`config.mk`:
```
export PLATFORM = ihp-sg13g2
export DESIGN_NAME = uart_stream_ctrl
export DESIGN_NICKNAME = d
export VERILOG_FILES = /design/src/rtl/uart_stream_ctrl.sv
export SDC_FILE = /design/constraint.sdc
export NUM_CORES = 1
export LEC_CHECK = 0
export ABC_CLOCK_PERIOD_IN_PS = 1540
export CORE_ASPECT_RATIO = 0.9
export CORE_UTILIZATION = 60
export CTS_BUF_LIST = sg13g2_buf_2
export DETAILED_ROUTE_END_ITERATION = 8
export DONT_BUFFER_PORTS = 1
export PLACE_DENSITY = 0.79
export SLEW_MARGIN = 10
export SYNTH_ARGS = -nofsm -noshare
export SYNTH_HDL_FRONTEND = slang
export SYNTH_SLANG_ARGS = --single-unit
```
`constraint.sdc`:
```
create_clock -name clk_i -period 1.54 [get_ports clk_i]
set_input_delay 0 -clock clk_i [delete_from_list [all_inputs] [get_ports clk_i]]
set_output_delay 0 -clock clk_i [all_outputs]
set_load 0.1 [all_outputs]
```
`src/rtl/uart_stream_ctrl.sv`:
```
`default_nettype none
// +--------------------------------------------------------------------------+
// | Module  : uart_stream_ctrl                                               |
// | Brief   : Bridges a TX/RX byte stream pair onto the uart_core register   |
// |           port: writes CR once after reset, then polls STATUS and moves  |
// |           bytes through DATA with one-entry RX buffering.                |
// | Revision: 1.0 - initial release                                          |
// +--------------------------------------------------------------------------+
module uart_stream_ctrl #(
  parameter logic [31:0] CR_VALUE = 32'h0000_0003,
  parameter int unsigned POLL_GAP = 16
) (
  input  logic        clk_i,
  input  logic        rst_ni,
  input  logic        en_i,
  input  logic        tx_valid_i,
  output logic        tx_ready_o,
  input  logic [7:0]  tx_data_i,
  output logic        rx_valid_o,
  input  logic        rx_ready_i,
  output logic [7:0]  rx_data_o,
  output logic [31:0] reg_addr_o,
  output logic [31:0] reg_wdata_o,
  output logic        reg_we_o,
  output logic        reg_re_o,
  output logic [3:0]  reg_be_o,
  input  logic [31:0] reg_rdata_i,
  output logic        cfg_done_o,
  output logic        busy_o
);

  localparam logic [31:0] C_ADDR_DATA   = 32'h0000_0000;
  localparam logic [31:0] C_ADDR_STATUS = 32'h0000_0004;
  localparam logic [31:0] C_ADDR_CR     = 32'h0000_0008;
  localparam logic [15:0] C_GAP_LOAD    = 16'(POLL_GAP);

  typedef enum logic [2:0] {
    CFG_WR    = 3'd0,
    IDLE      = 3'd1,
    POLL_RD   = 3'd2,
    POLL_WAIT = 3'd3,
    TX_WR     = 3'd4,
    RX_RD     = 3'd5,
    RX_WAIT   = 3'd6,
    GAP       = 3'd7
  } state_e;

  state_e      state_q, state_d;
  logic        cfg_pend_q;
  logic [15:0] gap_q, gap_d;
  logic        rx_valid_q, rx_valid_d;
  logic [7:0]  rx_data_q, rx_data_d;
  logic        reg_we_q, reg_we_d;
  logic        reg_re_q, reg_re_d;
  logic [31:0] reg_addr_q, reg_addr_d;
  logic [31:0] reg_wdata_q, reg_wdata_d;
  logic [3:0]  reg_be_q, reg_be_d;
  logic        tx_ready_q, tx_ready_d;
  logic        cfg_done_q, cfg_done_d;
  logic        busy_q, busy_d;

  // Only the low status/data byte of the core read data is meaningful here
  logic unused_rdata;
  assign unused_rdata = ^reg_rdata_i[31:8];

  // Next-state decision; en=0 diverts to IDLE wherever a poll or gap would start
  always_comb begin
    state_d = state_q;
    gap_d   = gap_q;
    case (state_q)
      // A pending CR write is issued first, then the FSM settles in IDLE
      CFG_WR:    state_d = cfg_pend_q ? CFG_WR : IDLE;
      IDLE:      if (en_i) state_d = POLL_RD;
      POLL_RD:   state_d = POLL_WAIT;
      POLL_WAIT: begin
        // RX first so the core's receiver cannot overrun; buffer check uses pre-edge state
        if (reg_rdata_i[0] && !rx_valid_q) begin
          state_d = RX_RD;
        end else if (tx_valid_i && !reg_rdata_i[1]) begin
          state_d = TX_WR;
        end else begin
          state_d = en_i ? GAP : IDLE;
          gap_d   = C_GAP_LOAD;
        end
      end
      TX_WR:     state_d = en_i ? POLL_RD : IDLE;
      RX_RD:     state_d = RX_WAIT;
      RX_WAIT:   state_d = en_i ? POLL_RD : IDLE;
      GAP: begin
        if (gap_q == 16'd0) begin
          state_d = en_i ? POLL_RD : IDLE;
        end else begin
          gap_d = gap_q - 16'd1;
        end
      end
      default:   state_d = IDLE;
    endcase
  end

  // One-entry RX buffer: a consume clears it, the RX_WAIT capture refills it
  always_comb begin
    rx_valid_d = rx_valid_q;
    rx_data_d  = rx_data_q;
    if (rx_valid_q && rx_ready_i) rx_valid_d = 1'b0;
    if (state_q == RX_WAIT) begin
      rx_valid_d = 1'b1;
      rx_data_d  = reg_rdata_i[7:0];
    end
  end

  // Port drive for the cycle being entered, so every output comes straight from a flop
  always_comb begin
    reg_we_d    = 1'b0;
    reg_re_d    = 1'b0;
    reg_addr_d  = '0;
    reg_wdata_d = '0;
    reg_be_d    = '0;
    tx_ready_d  = 1'b0;
    case (state_d)
      CFG_WR: begin
        reg_we_d    = 1'b1;
        reg_addr_d  = C_ADDR_CR;
        reg_wdata_d = CR_VALUE;
        reg_be_d    = 4'hF;
      end
      POLL_RD: begin
        reg_re_d   = 1'b1;
        reg_addr_d = C_ADDR_STATUS;
        reg_be_d   = 4'hF;
      end
      TX_WR: begin
        reg_we_d    = 1'b1;
        reg_addr_d  = C_ADDR_DATA;
        reg_wdata_d = {24'h0, tx_data_i};
        reg_be_d    = 4'hF;
        tx_ready_d  = 1'b1;
      end
      RX_RD: begin
        reg_re_d   = 1'b1;
        reg_addr_d = C_ADDR_DATA;
        reg_be_d   = 4'hF;
      end
      default: ;
    endcase
    cfg_done_d = cfg_done_q || ((state_q == CFG_WR) && !cfg_pend_q);
    busy_d     = (state_d != IDLE) && (state_d != GAP);
  end

  // State, buffer and output flops; reset leaves a CR write pending
  always_ff @(posedge clk_i or negedge rst_ni) begin
    if (!rst_ni) begin
      state_q     <= CFG_WR;
      cfg_pend_q  <= 1'b1;
      gap_q       <= '0;
      rx_valid_q  <= 1'b0;
      rx_data_q   <= '0;
      reg_we_q    <= 1'b0;
      reg_re_q    <= 1'b0;
      reg_addr_q  <= '0;
      reg_wdata_q <= '0;
      reg_be_q    <= '0;
      tx_ready_q  <= 1'b0;
      cfg_done_q  <= 1'b0;
      busy_q      <= 1'b0;
    end else begin
      state_q     <= state_d;
      cfg_pend_q  <= 1'b0;
      gap_q       <= gap_d;
      rx_valid_q  <= rx_valid_d;
      rx_data_q   <= rx_data_d;
      reg_we_q    <= reg_we_d;
      reg_re_q    <= reg_re_d;
      reg_addr_q  <= reg_addr_d;
      reg_wdata_q <= reg_wdata_d;
      reg_be_q    <= reg_be_d;
      tx_ready_q  <= tx_ready_d;
      cfg_done_q  <= cfg_done_d;
      busy_q      <= busy_d;
    end
  end

  assign tx_ready_o  = tx_ready_q;
  assign rx_valid_o  = rx_valid_q;
  assign rx_data_o   = rx_data_q;
  assign reg_addr_o  = reg_addr_q;
  assign reg_wdata_o = reg_wdata_q;
  assign reg_we_o    = reg_we_q;
  assign reg_re_o    = reg_re_q;
  assign reg_be_o    = reg_be_q;
  assign cfg_done_o  = cfg_done_q;
  assign busy_o      = busy_q;

endmodule
`default_nettype wire

```
# --- Word level (Yosys, flattened, before mapping) ---
# Cells that the tools add are included.
# Widths: inputs -> output; s select.
word_totals:
  ff_bits: 102
  latch_bits: 0
  ramBits: 0
  rom_bits: 0
  memories: 0
classes:
  addsub: 1
  multipliers: 0
  div_mod_pow: 0
  magnitude_cmp: 0
  n_eq_ne: 15
  shift: 0
  n_mux: 20
  bitwise_logic: 0
  reduce_logical: 19
ops:
  columns: ["op", "n"]
  rows:
  - ["$mux 16", 3]
  - ["$pmux 16 s2", 1]
  - ["$pmux 3 s7", 1]
  - ["$eq 3x3->1 const B", 6]
  - ["$logic_not 16->1", 1]
  - ["$pmux 8 s2", 1]
  - ["$sub 16x1->16 const B", 1]
  - ["$mux 3", 5]
  - ["$eq 3x2->1 const B", 3]
  - ["$pmux 4 s2", 1]
  - ["$logic_not 3->1", 2]
  - ["$mux 1", 6]
  - ["$ne 2x2->1 const B", 3]
  - ["$reduce_or 2->1", 3]
  - ["$logic_and 1x1->1", 5]
  - ["$mux 4", 1]
  - ["$reduce_and 4->1", 1]
  - ["$reduce_bool 2->1", 2]
  - ["$reduce_or 4->1", 1]
  - ["$eq 3x1->1 const B", 1]
  - ["$logic_not 1->1", 3]
  - ["$ne 3x1->1 const B", 1]
  - ["$ne 3x3->1 const B", 1]
  - ["$mux 2", 1]
  - ["$logic_or 1x1->1", 1]

# --- Depth between registers and ports, before layout ---
# Gate-level depths: netlist (run 1).
logic_depth:
  ltp_word: 8
  mapped_depth: 7
  depth_no_buf: 5

# --- Worst setup path before layout (run 1) ---
# Ideal clock, no wire load.
synth_timing:
  path_type: "register -> register"
  from: "register rx_valid_q (netlist: rx_valid_o)"
  to: "register gap_q[13]"
  arrival_ns: 1.217
  required_time_ns: 1.407
  setup_slack_ns: 0.189
  path_stages_with_launch: 6
  n_path_buf: 0
  synth_period_minus_slack_ns: 1.351
  path_cell_list: "dfrbpq_1 -> nand2b_1 -> nand4_1 -> and2_1 -> o21ai_1 -> o21ai_1"
synth_between:
  elab_chain_len: 4
synth_lines:
  columns: ["element", "line_no", "text"]
  rows:
  - ["start: declaration", "51", "logic rx_valid_q, rx_valid_d;"]
  - ["start signal: assignment", "169", "rx_valid_q <= rx_valid_d;"]
  - ["$logic_not 1->1", "77", "if (reg_rdata_i[0] && !rx_valid_q) begin"]
  - ["$logic_and 1x1->1", "77", null]
  - ["$ne 2x2->1 (no source line)", null, null]
  - ["$reduce_and 4->1 (no source line)", null, null]
  - ["end signal: assignment", "168", "gap_q <= gap_d;"]
  - ["end: declaration", "50", "logic [15:0] gap_q, gap_d;"]
# No other way between the ends.
# A chain may end at the register's enable or synchronous reset.

# --- Final worst setup path (run 1) ---
layout_timing:
  from: "register gap_q[0]"
  to: "register gap_q[9]"
layout_between:
  elab_chain_len: 3
  elab_cells_between_ends: 6
  classes_between: "add/sub: 1; eq/ne: 1; mux: 2; reduce/logical: 2"
layout_lines:
  columns: ["element", "line_no"]
  rows:
  - ["$sub 16x1->16 / $logic_not 16->1 (equally long branches)", "93, 90"]
  - ["$mux 16 / $ne 2x2->1 (equally long branches)", null]
  - ["$pmux 16 s2 / $reduce_and 4->1 (equally long branches)", null]
# Several ways; a longest one is shown, not always the timed one. The select of a mux whose other input is x is not followed.

==> results.md, run 1 <==
* Average routed wire per standard cell at 25.2 µm
* DR iter-0 viols at 85
* Half-perimeter wire length after placement at 5690 µm
* Non-Filler Instances at 321
* First-pass GRT wire length at 12100 µm
* Yosys reg bits at 45
* Share of post-route cells with drive strength above 1 at 4.67%
* Max VDD drop at 15.0 mV
* Synth top cells by count: 64 x buf_1, 45 x dfrbpq_1, 20 x o21ai_1, 15 x nor2_1
* Core area at 6640 µm²
* Clock Path Buffers at 2
* Share of the synthesized area in the top cell type at 52.1%
* Crit share post-route at 85.1%
* Pleak at 142 nW
* DR DRC count at 0
* Main synth FF type: dfrbpq_1
* Die Ht at 115 µm
* Via/cell ratio at 5.64
* GRT Total Usage at 7.84%
* Seq/Total Area, Yosys at 52.1%
* Worst-Margin Slew at 0.453 ns
* Critical Path End Type: flop
* Antenna Cells at 0
* Drt first pass iters at 4
* Clk Latency, worst-skew pair at 0.25 ns
* Synth cell types at 31
* Max_cap viols at 0
* Rows at 20
* RSZ-0062 raised after global routing: no
* Mapped Area at 4230 µm²
* Fin. Hold Viols at 0
* Largest net degree at the start of global routing at 46
* Worst Hold Class: input pin to flop
* Tapcells at 0
* Num CTS Buffers at 9
* Setup ws final at 0.229 ns
* Number of cells upsized or downsized after cts at 0
* RD Place Congestion at 0.530
* Core Util, Final at 72.4%
* Cell with the most instances after synthesis: buf_1
* Worst Path Class, Setup: flop to flop
* Max-slew violations at 0
* Die outline area at 14200 µm²
* Clock sink count at 45
* Setup Buffers After CTS at 0
* Startpoint types: flop
* Initial Util at 63.7%
* IO Pins at 127
* Worst reg2reg setup slack at 0.23 ns
* Required @ worst endpoint at 1.67 ns
* PD cells at 1050 nW/µm²
* CP Max Fanout at 7
* CTS root buf: buf_2
* Clock skew at 0.00869 ns
* Die width at 124 µm
* Clock transition at path regs at 0.07 ns
* Fillers at 297
* Setup Viol. Count Final at 0
* DR vias at 1812
* Final nets at 365
* IO buf count at 0
* Placed Area at 4340 µm²
* Global route total overflow at 0
* CTS tree: built
* Setup WS pre-CTS at 0.250 ns
* Yosys Warn Count at 1
* Initial antenna violation count at 0
* CTS Hold Buffers Added at 19
* Post-layout min period at 1.31 ns
* Post-synthesis instance total at 269
* Post-route cell area at 4810 µm²
* Relative slew margins at 81.9%
* Synth area leader: dfrbpq_1
* Setup TNS at 0 ns
* Vias in the first global route at 1823
* Area delta synth->final at 13.6%
* Cell count after placement at 282
* Syn_area_per_cell at 15.7 µm²
* CTS H-tree depth at 3
* Detailed-route wire length at 8100 µm
* Max-fanout violation count at 0
* Antenna Nets Post-Route at 0
* Arrival @ worst endpoint at 1.44 ns
* Outcome: completed
* Top cells by area in the synthesized netlist: dfrbpq_1 52%, buf_1 11%, o21ai_1 4.3%
* Max Freq at 0.763 GHz
[sequential cells by signal, summed over array words and instances, names as in the netlist, 2 cells and up]
signal,count
gap_q,16
reg_wdata_o,8
rx_data_o,8
state_q,3
reg_addr_o,2
[cells in the final DEF (no fill, tap or decap)]
cell type and n:
a21o_1 8, a21oi_1 14, a221oi_1 3, a22oi_1 2, and2_1 14, and3_1 2
and4_1 2, buf_1 31, buf_2 10, buf_8 1, dfrbpq_1 45, dlygate4sd3_1 19
inv_1 15, mux2_1 8, nand2_1 12, nand2b_1 6, nand3_1 9, nand3b_1 1
nand4_1 4, nor2_1 15, nor2b_1 5, nor3_1 5, nor4_1 3, nor4_2 2
o21ai_1 20, or2_1 5, or2_2 1, or3_1 1, or4_1 1, or4_2 1
tiehi 1, tielo 54, xnor2_1 1
[where the power goes]
| group | switching [mW] | internal (mW) |
|---|---|---|
| clock network | 0.236 | 0.121 |
| logic | 1.49 | 0.544 |
| registers | 0.508 | 2.15 |
| total | 2.24 | 2.81 |
[final cells by class]
cell class	count	area (µm²)	share of cell area, %
clock buffer	9	81.6	1.70
inverter	12	65.3	1.36
clock inverter	3	16.3	0.340
sequential	45	2200	45.9
tie	55	399	8.31
timing repair buffer	52	568	11.8
multi-input combinational	145	1470	30.6
[per-stage QoR]
stage               hold WS [ns]  power (mW)
floorplan                 0.0738        4.31
global placement          0.0852        4.60
detailed placement        0.0853        4.63
CTS                      0.00171        5.04
global route            0.000845        5.28
finish                    0.0261        5.05
[cells by family after synthesis]
group	share of synthesized area, %
buffers and inverters	12.7
flip-flops	52.1
AO/OA/AOI/OAI	11.2
other	0.343
XOR/XNOR	0.343
AND/OR/NAND/NOR	19.8
multiplexers	3.43
[worst max-delay path, cell delays in order, from the launching register on]
cell	delay [ns]
dfrbpq_1	0.25
or4_2	0.29
nor4_1	0.27
nand2_1	0.17
or3_1	0.17
o21ai_1	0.04
[metal layers]
metal	vias up	wire length, µm	GRT usage [%]
Metal1	934	-	-
Metal2	828	4000	20.3
Metal3	50	3810	12.3
Metal4	0	282	0
Metal5	-	0	0
[path summary, 6_finish.rpt]
check | cells past startpoint | from | to
setup / recovery | 5 | gap_q[0] | gap_q[9]
hold / removal | 2 | en_i | state_q[0]
setup reg to reg | 5 | gap_q[0] | gap_q[9]
hold reg to reg | 1 | cfg_done_o | cfg_done_o
max in group asynchronous | 5 | rst_ni | reg_wdata_o[6]
min in group asynchronous | 2 | rst_ni | state_q[1]
Power figures use the tool's default switching activity.
==> inputs of run 2 (changes only) <==
--- a/config.mk
+++ b/config.mk
@@ -5,7 +5,7 @@
 export SDC_FILE = /design/constraint.sdc
 export NUM_CORES = 1
 export LEC_CHECK = 0
-export ABC_CLOCK_PERIOD_IN_PS = 1540
+export ABC_CLOCK_PERIOD_IN_PS = 1600
 export CORE_ASPECT_RATIO = 0.9
 export CORE_UTILIZATION = 60
 export CTS_BUF_LIST = sg13g2_buf_2
==> constraint.sdc (replaced) <==
create_clock -name clk_i -period 1.6 [get_ports clk_i]
set_input_delay 0 -clock clk_i [delete_from_list [all_inputs] [get_ports clk_i]]
set_output_delay 0 -clock clk_i [all_outputs]
set_load 0.1 [all_outputs]
==> run 2 against run 1 <==
Effect of this change:
- via count up 0.11%
- power is 2.7% lower
- largest power group unchanged
- utilization increased by 0.41 points
- fmax decreased by 16%
- routed wire length increased by 0.75%
==> results.md, run 2 (synthesis results as in run 1) <==
* Die outline area at 14200 µm² (unchanged)
* DR vias at 1814 (+0.11%)
* Vias in the first global route at 1828 (+0.27%)
* Fin. Hold Viols at 0 (unchanged)
* Setup TNS at 0 ns (unchanged)
* Setup Viol. Count Final at 0 (unchanged)
* Worst Path Class, Setup: flop to flop
* CP Max Fanout at 6 (-1)
* Global route total overflow at 0 (unchanged)
* Max_cap viols at 0 (unchanged)
* Initial antenna violation count at 0 (unchanged)
* Commonest cells after routing, fill and taps aside: 54 x tielo, 42 x dfrbpq_1, 25 x buf_1
* Max Freq at 0.639 GHz (-16%)
* Critical Path End Type: flop
* Post-layout min period at 1.56 ns (+0.254 ns)
* Num CTS Buffers at 9 (unchanged)
* PD cells at 1020 nW/µm² (-3.2%)
* Die Ht at 115 µm (unchanged)
* Startpoint types: flop
* Die width at 124 µm (unchanged)
* CTS root buf: buf_2
* Share of post-route cells with drive strength above 1 at 6.90% (+2.2 points)
* Drt first pass iters at 4 (unchanged)
* GRT Total Usage at 7.86% (+0.022 points)
* DR DRC count at 0 (unchanged)
* Half-perimeter wire length after placement at 5680 µm (about the same)
* Clk Latency, worst-skew pair at 0.26 ns (about the same)
* Cell count after placement at 275 (-2.5%)
* Clock Path Buffers at 2 (unchanged)
* Pleak at 141 nW (-0.39%)
* Commonest non-fill, non-tap cell in the layout: tielo
* IO Pins at 127 (unchanged)
* Sw frac at 44.3% (about the same)
* Pint at 2.74 mW (-2.6%)
* Post-route cell area at 4830 µm² (+0.57%)
* Max-fanout violation count at 0 (unchanged)
* Via/cell ratio at 5.69 (+0.74%)
* Clock skew at 0.0139 ns (+0.00524 ns)
* Final nets at 363 (-0.55%)
* Antenna Cells at 0 (unchanged)
* Setup ws final at 0.0351 ns (-0.194 ns)
* Crit share post-route at 97.8% (+13 points)
* Crit path from: state_q[0]
* Flop pwr share at 55.7% (+3.1 points)
* Area delta synth->final at 14.3%
* Initial Util at 63.7% (unchanged)
* Hold_sp: en_i
* Number of flip-flops under the largest register name at 16 (unchanged)
* CTS H-tree depth at 3 (unchanged)
* Placed Area at 4290 µm² (-1.1%)
* Max VDD drop at 10.4 mV (-31%)
* RD Place Congestion at 0.532 (+0.28%)
* Max-slew violations at 0 (unchanged)
* Worst reg2reg setup slack at 0.04 ns (-0.19 ns)
* Required @ worst endpoint at 1.73 ns (+0.06 ns)
* Arrival @ worst endpoint at 1.70 ns (+0.26 ns)
* Detailed-route wire length at 8160 µm (+0.75%)
* FF-to-FF path depth at 7 (+2)
* Setup WS pre-CTS at 0.252 ns (+0.00201 ns)
* Combinational share of power at 37.3% (-3.0 points)
* Core area at 6640 µm² (unchanged)
* First-pass GRT wire length at 12000 µm (-0.65%)
* Clock transition at path regs at 0.07 ns (about the same)
* Rows at 20 (unchanged)
* CTS tree: built
* Non-Filler Instances at 319 (-0.62%)
* Psw at 2.18 mW (-2.7%)
* R2r startpoint: state_q[0]
* Tapcells at 0 (unchanged)
* Worst Hold Class: input pin to flop
* Core Util, Final at 72.8% (+0.41 points)
* Clk pwr share at 7.0% (about the same)
* Average routed wire per standard cell at 25.6 µm (+1.4%)
* DR iter-0 viols at 159 (+87%)
* Clock sink count at 45 (unchanged)
* Largest net degree at the start of global routing at 46 (unchanged)
* Relative slew margins at 82.0% (about the same)
* Antenna Nets Post-Route at 0 (unchanged)
* Worst-Margin Slew at 0.453 ns (-0.000206 ns)
* Hold path cells at 4 (+2)
* R2R Path End: reg_wdata_o[0]
* Hold Path Sink: reg_we_o
* Most flops, register: gap_q
* Outcome: completed
* IO buf count at 0 (unchanged)
==> run 2: cell count changes in the layout (fill, tap and decap cells not counted) <==
cell,delta
buf_1,-6
nor2_1,-1
buf_4,+1
dlygate4sd3_1,+2
buf_2,+1
a21oi_1,-1
dfrbpq_2,+3
nor2_2,+1
a21oi_2,+1
dfrbpq_1,-3
==> run 2: layout make-up <==
| type | count | area [µm²] |
|---|---|---|
| clock buffers | 9 | 81.6 |
| clock inverters | 3 | 16.3 |
| fillers | 293 | 1810 |
| inverters | 12 | 65.3 |
| multi-input cells | 145 | 1480 |
| flip-flops and latches | 45 | 2210 |
| tie cells | 55 | 399 |
| repair buffers | 50 | 581 |
==> run 2: through the flow <==
step	hold slack, ns	power (mW)
5_1_grt	0.0173	5.14
2_1_floorplan	0.0738	4.15
3_5_place_dp	0.0791	4.43
3_3_place_gp	0.0791	4.40
6_report	0.0533	4.92
4_1_cts	0.0168	4.84
==> run 2: how the worst max path moves through the flow <==
stage	end	slack, ns	cells after the start
2_1_floorplan	gap_q[13]	0.25	5
3_3_place_gp	gap_q[1]	0.26	5
3_5_place_dp	gap_q[1]	0.25	5
4_1_cts	reg_wdata_o[1]	0.02	7
5_1_grt	reg_wdata_o[0]	-0.03	7
6_report	reg_wdata_o[0]	0.04	7
==> run 2: power by group through the flow <==
stage / registers (mW) / logic [mW] / clock network [mW]
after floorplan: 2.99 / 1.16 / 0
after global placement: 2.75 / 1.66 / 0
after detailed placement: 2.75 / 1.68 / 0
after CTS: 2.73 / 1.75 / 0.359
after global routing: 2.77 / 1.97 / 0.403
final: 2.74 / 1.83 / 0.343
==> run 2: what timing repair did <==
| action | 4_1_cts | 5_1_grt |
|---|---|---|
| setup buffers | 0 | 3 |
| hold endpoints to repair | 66 | 0 |
| hold buffers | 21 | 0 |
| gates resized for setup | 0 | 7 |
| endpoints found under the setup margin | 0 | 2 |
==> run 2: critical path, stage by stage, from the launching register on <==
cell	delay (ns)
dfrbpq_2	0.22
buf_1	0.10
nor2b_1	0.11
o21ai_1	0.22
and4_1	0.21
nand2b_1	0.09
a21oi_1	0.09
dlygate4sd3_1	0.39
==> run 2: layer usage <==
layer	vias to the layer above	wire length, µm	share of wire [%]	global-route usage, %
Metal1	928	-	-	-
Metal2	834	4100	50	19.7
Metal3	48	3710	46	12.6
Metal4	4	330	4.0	0.280
Metal5	-	12	0.15	0
==> inputs of run 3 (changes only) <==
--- a/config.mk
+++ b/config.mk
@@ -6,7 +6,7 @@
 export NUM_CORES = 1
 export LEC_CHECK = 0
 export ABC_CLOCK_PERIOD_IN_PS = 1600
-export CORE_ASPECT_RATIO = 0.9
+export CORE_ASPECT_RATIO = 0.6
 export CORE_UTILIZATION = 60
 export CTS_BUF_LIST = sg13g2_buf_2
 export DETAILED_ROUTE_END_ITERATION = 8
==> run 3 against run 2 <==
Effect of this change:
- design area fell by 0.45%
- die area rose by 1.3%
- routed wire length rose by 6.5%
- register-to-register slack got worse by 0.02 ns
- clock power rose by 2%
- power fell by 0.24%
- global-route usage rose by 0.10 points
- hold slack got worse by 0.028 ns
- sequential share of layout area rose by 0.13 points
- critical path depth did not move
- fmax fell by 1.4%
- combinational power barely moved
- largest cell class unchanged
==> results.md, run 3 (synthesis results as in run 1) <==
* Outcome: completed
* Slowest library cell on the worst path: dlygate4sd3_1
* R2R Path End: reg_wdata_o[1]
* CP Max Fanout at 6 (unchanged)
* Multi-input logic area at 1480 µm² (-0.25%)
* Final nets at 362 (-0.28%)
* Initial Util at 64.7% (+1.1 points)
* Max-fanout violation count at 0 (unchanged)
* Combinational share of power at 36.9% (-0.4 points)
* Number of flip-flops under the largest register name at 16 (unchanged)
* CTS root buf: buf_2
* Max VDD drop at 12.8 mV (+23%)
* RD Place Congestion at 0.521 (-1.9%)
* Critical path depth at 7 (unchanged)
* Share of post-route cells with drive strength above 1 at 5.66% (-1.2 points)
* FF-to-FF path depth at 7 (unchanged)
* Most flops, register: gap_q
* Post-layout min period at 1.59 ns (+0.0230 ns)
* Average routed wire per standard cell at 27.3 µm (+6.8%)
* CTS tree: built
* First-pass GRT wire length at 12400 µm (+3.4%)
* Largest net degree at the start of global routing at 46 (unchanged)
* Setup TNS at 0 ns (unchanged)
* Global route total overflow at 0 (unchanged)
* Area delta synth->final at 13.8%
* CP delay by family, top: buffers and inverters
* Worst reg2reg setup slack at 0.01 ns (-0.02 ns)
* Max_cap viols at 0 (unchanged)
* Commonest non-fill, non-tap cell in the layout: tielo
* Max Freq at 0.630 GHz (-1.4%)
* Critical Path End Type: flop
* Non-Filler Instances at 318 (-0.31%)
* Antenna Nets Post-Route at 0 (unchanged)
* Buffers & Inverters on Critical Path at 2 (unchanged)
* Initial antenna violation count at 0 (unchanged)
* R2r startpoint: state_q[0]
* Arrival @ worst endpoint at 1.72 ns (+0.02 ns)
* Worst Path Class, Setup: flop to flop
* Commonest cells after routing, fill and taps aside: 54 x tielo, 44 x dfrbpq_1, 25 x buf_1
* IO buf count at 0 (unchanged)
* Post-route cell area at 4810 µm² (-0.45%)
* GRT Total Usage at 7.96% (+0.10 points)
* DR iter-0 viols at 104 (-35%)
* Setup Viol. Count Final at 0 (unchanged)
* Cell count after placement at 277 (+0.73%)
* Rows at 16 (-20%)
* CP max stage delay at 0.39 ns (about the same)
* Startpoint types: flop
* Hold path cells at 3 (-1)
* IO Pins at 127 (unchanged)
* Pleak at 137 nW (-2.9%)
* Antenna Cells at 0 (unchanged)
* Relative slew margins at 82.2% (+0.22 points)
* Core Util, Final at 73.7% (+0.88 points)
* Sw frac at 44.6% (+0.29 points)
* Clk pwr share at 7.2% (+0.2 points)
* Num CTS Buffers at 9 (unchanged)
* Drt first pass iters at 4 (unchanged)
* Pint at 2.72 mW (-0.75%)
* Max-slew violations at 0 (unchanged)
* Clk Latency, worst-skew pair at 0.25 ns (about the same)
* Design Power at 4.90 mW (-0.24%)
* Flop pwr share at 55.9% (+0.2 points)
* DR vias at 1792 (-1.2%)
* Clock sink count at 45 (unchanged)
* Die Ht at 100 µm (-13%)
* Metal4 wire len at 275 µm (-17%)
* Via/cell ratio at 5.64 (-0.90%)
* Register area at 2210 µm² (-0.16%)
* Clock skew at 0.00742 ns (-0.00651 ns)
* Detailed-route wire length at 8690 µm (+6.5%)
* Clock transition at path regs at 0.07 ns (about the same)
* Fin. Hold Viols at 0 (unchanged)
* CP Cell Sequence: buf_1 -> nand3b_1 -> a21oi_2 -> o21ai_1 -> nand2b_1 -> a21oi_1 -> dlygate4sd3_1
* DRT Metal2 WL at 4270 µm (+4.1%)
* Hold Path Sink: state_q[2]
* DR DRC count at 0 (unchanged)
* Placed Area at 4300 µm² (+0.30%)
* Hold_sp: en_i
* Worst Hold Class: input pin to flop
* Half-perimeter wire length after placement at 5970 µm (+5.0%)
* Worst-Margin Slew at 0.447 ns (-0.00543 ns)
* Tapcells at 0 (unchanged)
* Psw at 2.19 mW (+0.40%)
* Die width at 143 µm (+16%)
* Fillers at 278 (-5.1%)
* PD cells at 1020 nW/µm² (+0.21%)
* Core area at 6530 µm² (-1.6%)
* CTS H-tree depth at 3 (unchanged)
* Vias in the first global route at 1842 (+0.77%)
* Die outline area at 14300 µm² (+1.3%)
* DR WL Metal3 at 4100 µm (+10%)
* Clock Path Buffers at 2 (unchanged)
* Required @ worst endpoint at 1.73 ns (about the same)
* Crit share post-route at 99.2% (+1.4 points)
run 3: area by class of cell:
type | count | area share, %
clock inverter | 3 | 0.339
sequential | 45 | 45.9
clock buffer | 9 | 1.70
timing repair buffer | 49 | 11.8
tie | 55 | 8.30
multi-input combinational | 145 | 30.7
inverter | 12 | 1.36
run 3: power by group through the flow:
stage               logic (mW)  clock network, mW  registers (mW)
finish                    1.81              0.351            2.74
global route              1.94              0.391            2.77
CTS                       1.76              0.358            2.74
detailed placement        1.69                  0            2.77
global placement          1.67                  0            2.76
floorplan                 1.16                  0            2.99
run 3: worst max path at each step:
| stage | endpoint | slack, ns | from |
|---|---|---|---|
| floorplan | gap_q[13] | 0.25 | rx_valid_o |
| global placement | gap_q[9] | 0.32 | gap_q[0] |
| detailed placement | gap_q[9] | 0.29 | gap_q[0] |
| CTS | reg_wdata_o[1] | 0.08 | state_q[0] |
| global route | reg_wdata_o[1] | -0.04 | state_q[0] |
| finish | reg_wdata_o[1] | 0.01 | state_q[0] |
run 3: repair_timing:
action	4_1_cts	5_1_grt
setup buffers	0	1
endpoints found under the hold margin	65	0
hold buffers	21	0
endpoints found under the setup margin	0	2
gates resized for setup	0	3
run 3: metal layers:
metal | up-vias | track usage, % | share of wire [%]
Metal3 | 49 | 13.2 | 47
Metal4 | 5 | 0 | 3.2
Metal1 | 923 | - | -
Metal5 | - | 0 | 0.46
Metal2 | 815 | 19.4 | 49
run 3: stage by stage:
step / hold slack [ns] / setup slack, ns
3_5_place_dp: 0.0782 / 0.288
6_report: 0.0251 / 0.0121
5_1_grt: 0.0283 / -0.0380
2_1_floorplan: 0.0738 / 0.249
3_3_place_gp: 0.0872 / 0.325
4_1_cts: 0.00423 / 0.0758
run 3: worst reg2reg max path: cells and delay by family, from the launching register on:
| kind | cells | stage delay (ns) |
|---|---|---|
| flip-flops | 1 | 0.23 |
| AND/OR/NAND/NOR | 2 | 0.34 |
| buffers and inverters | 2 | 0.52 |
| AO/OA/AOI/OAI | 3 | 0.38 |
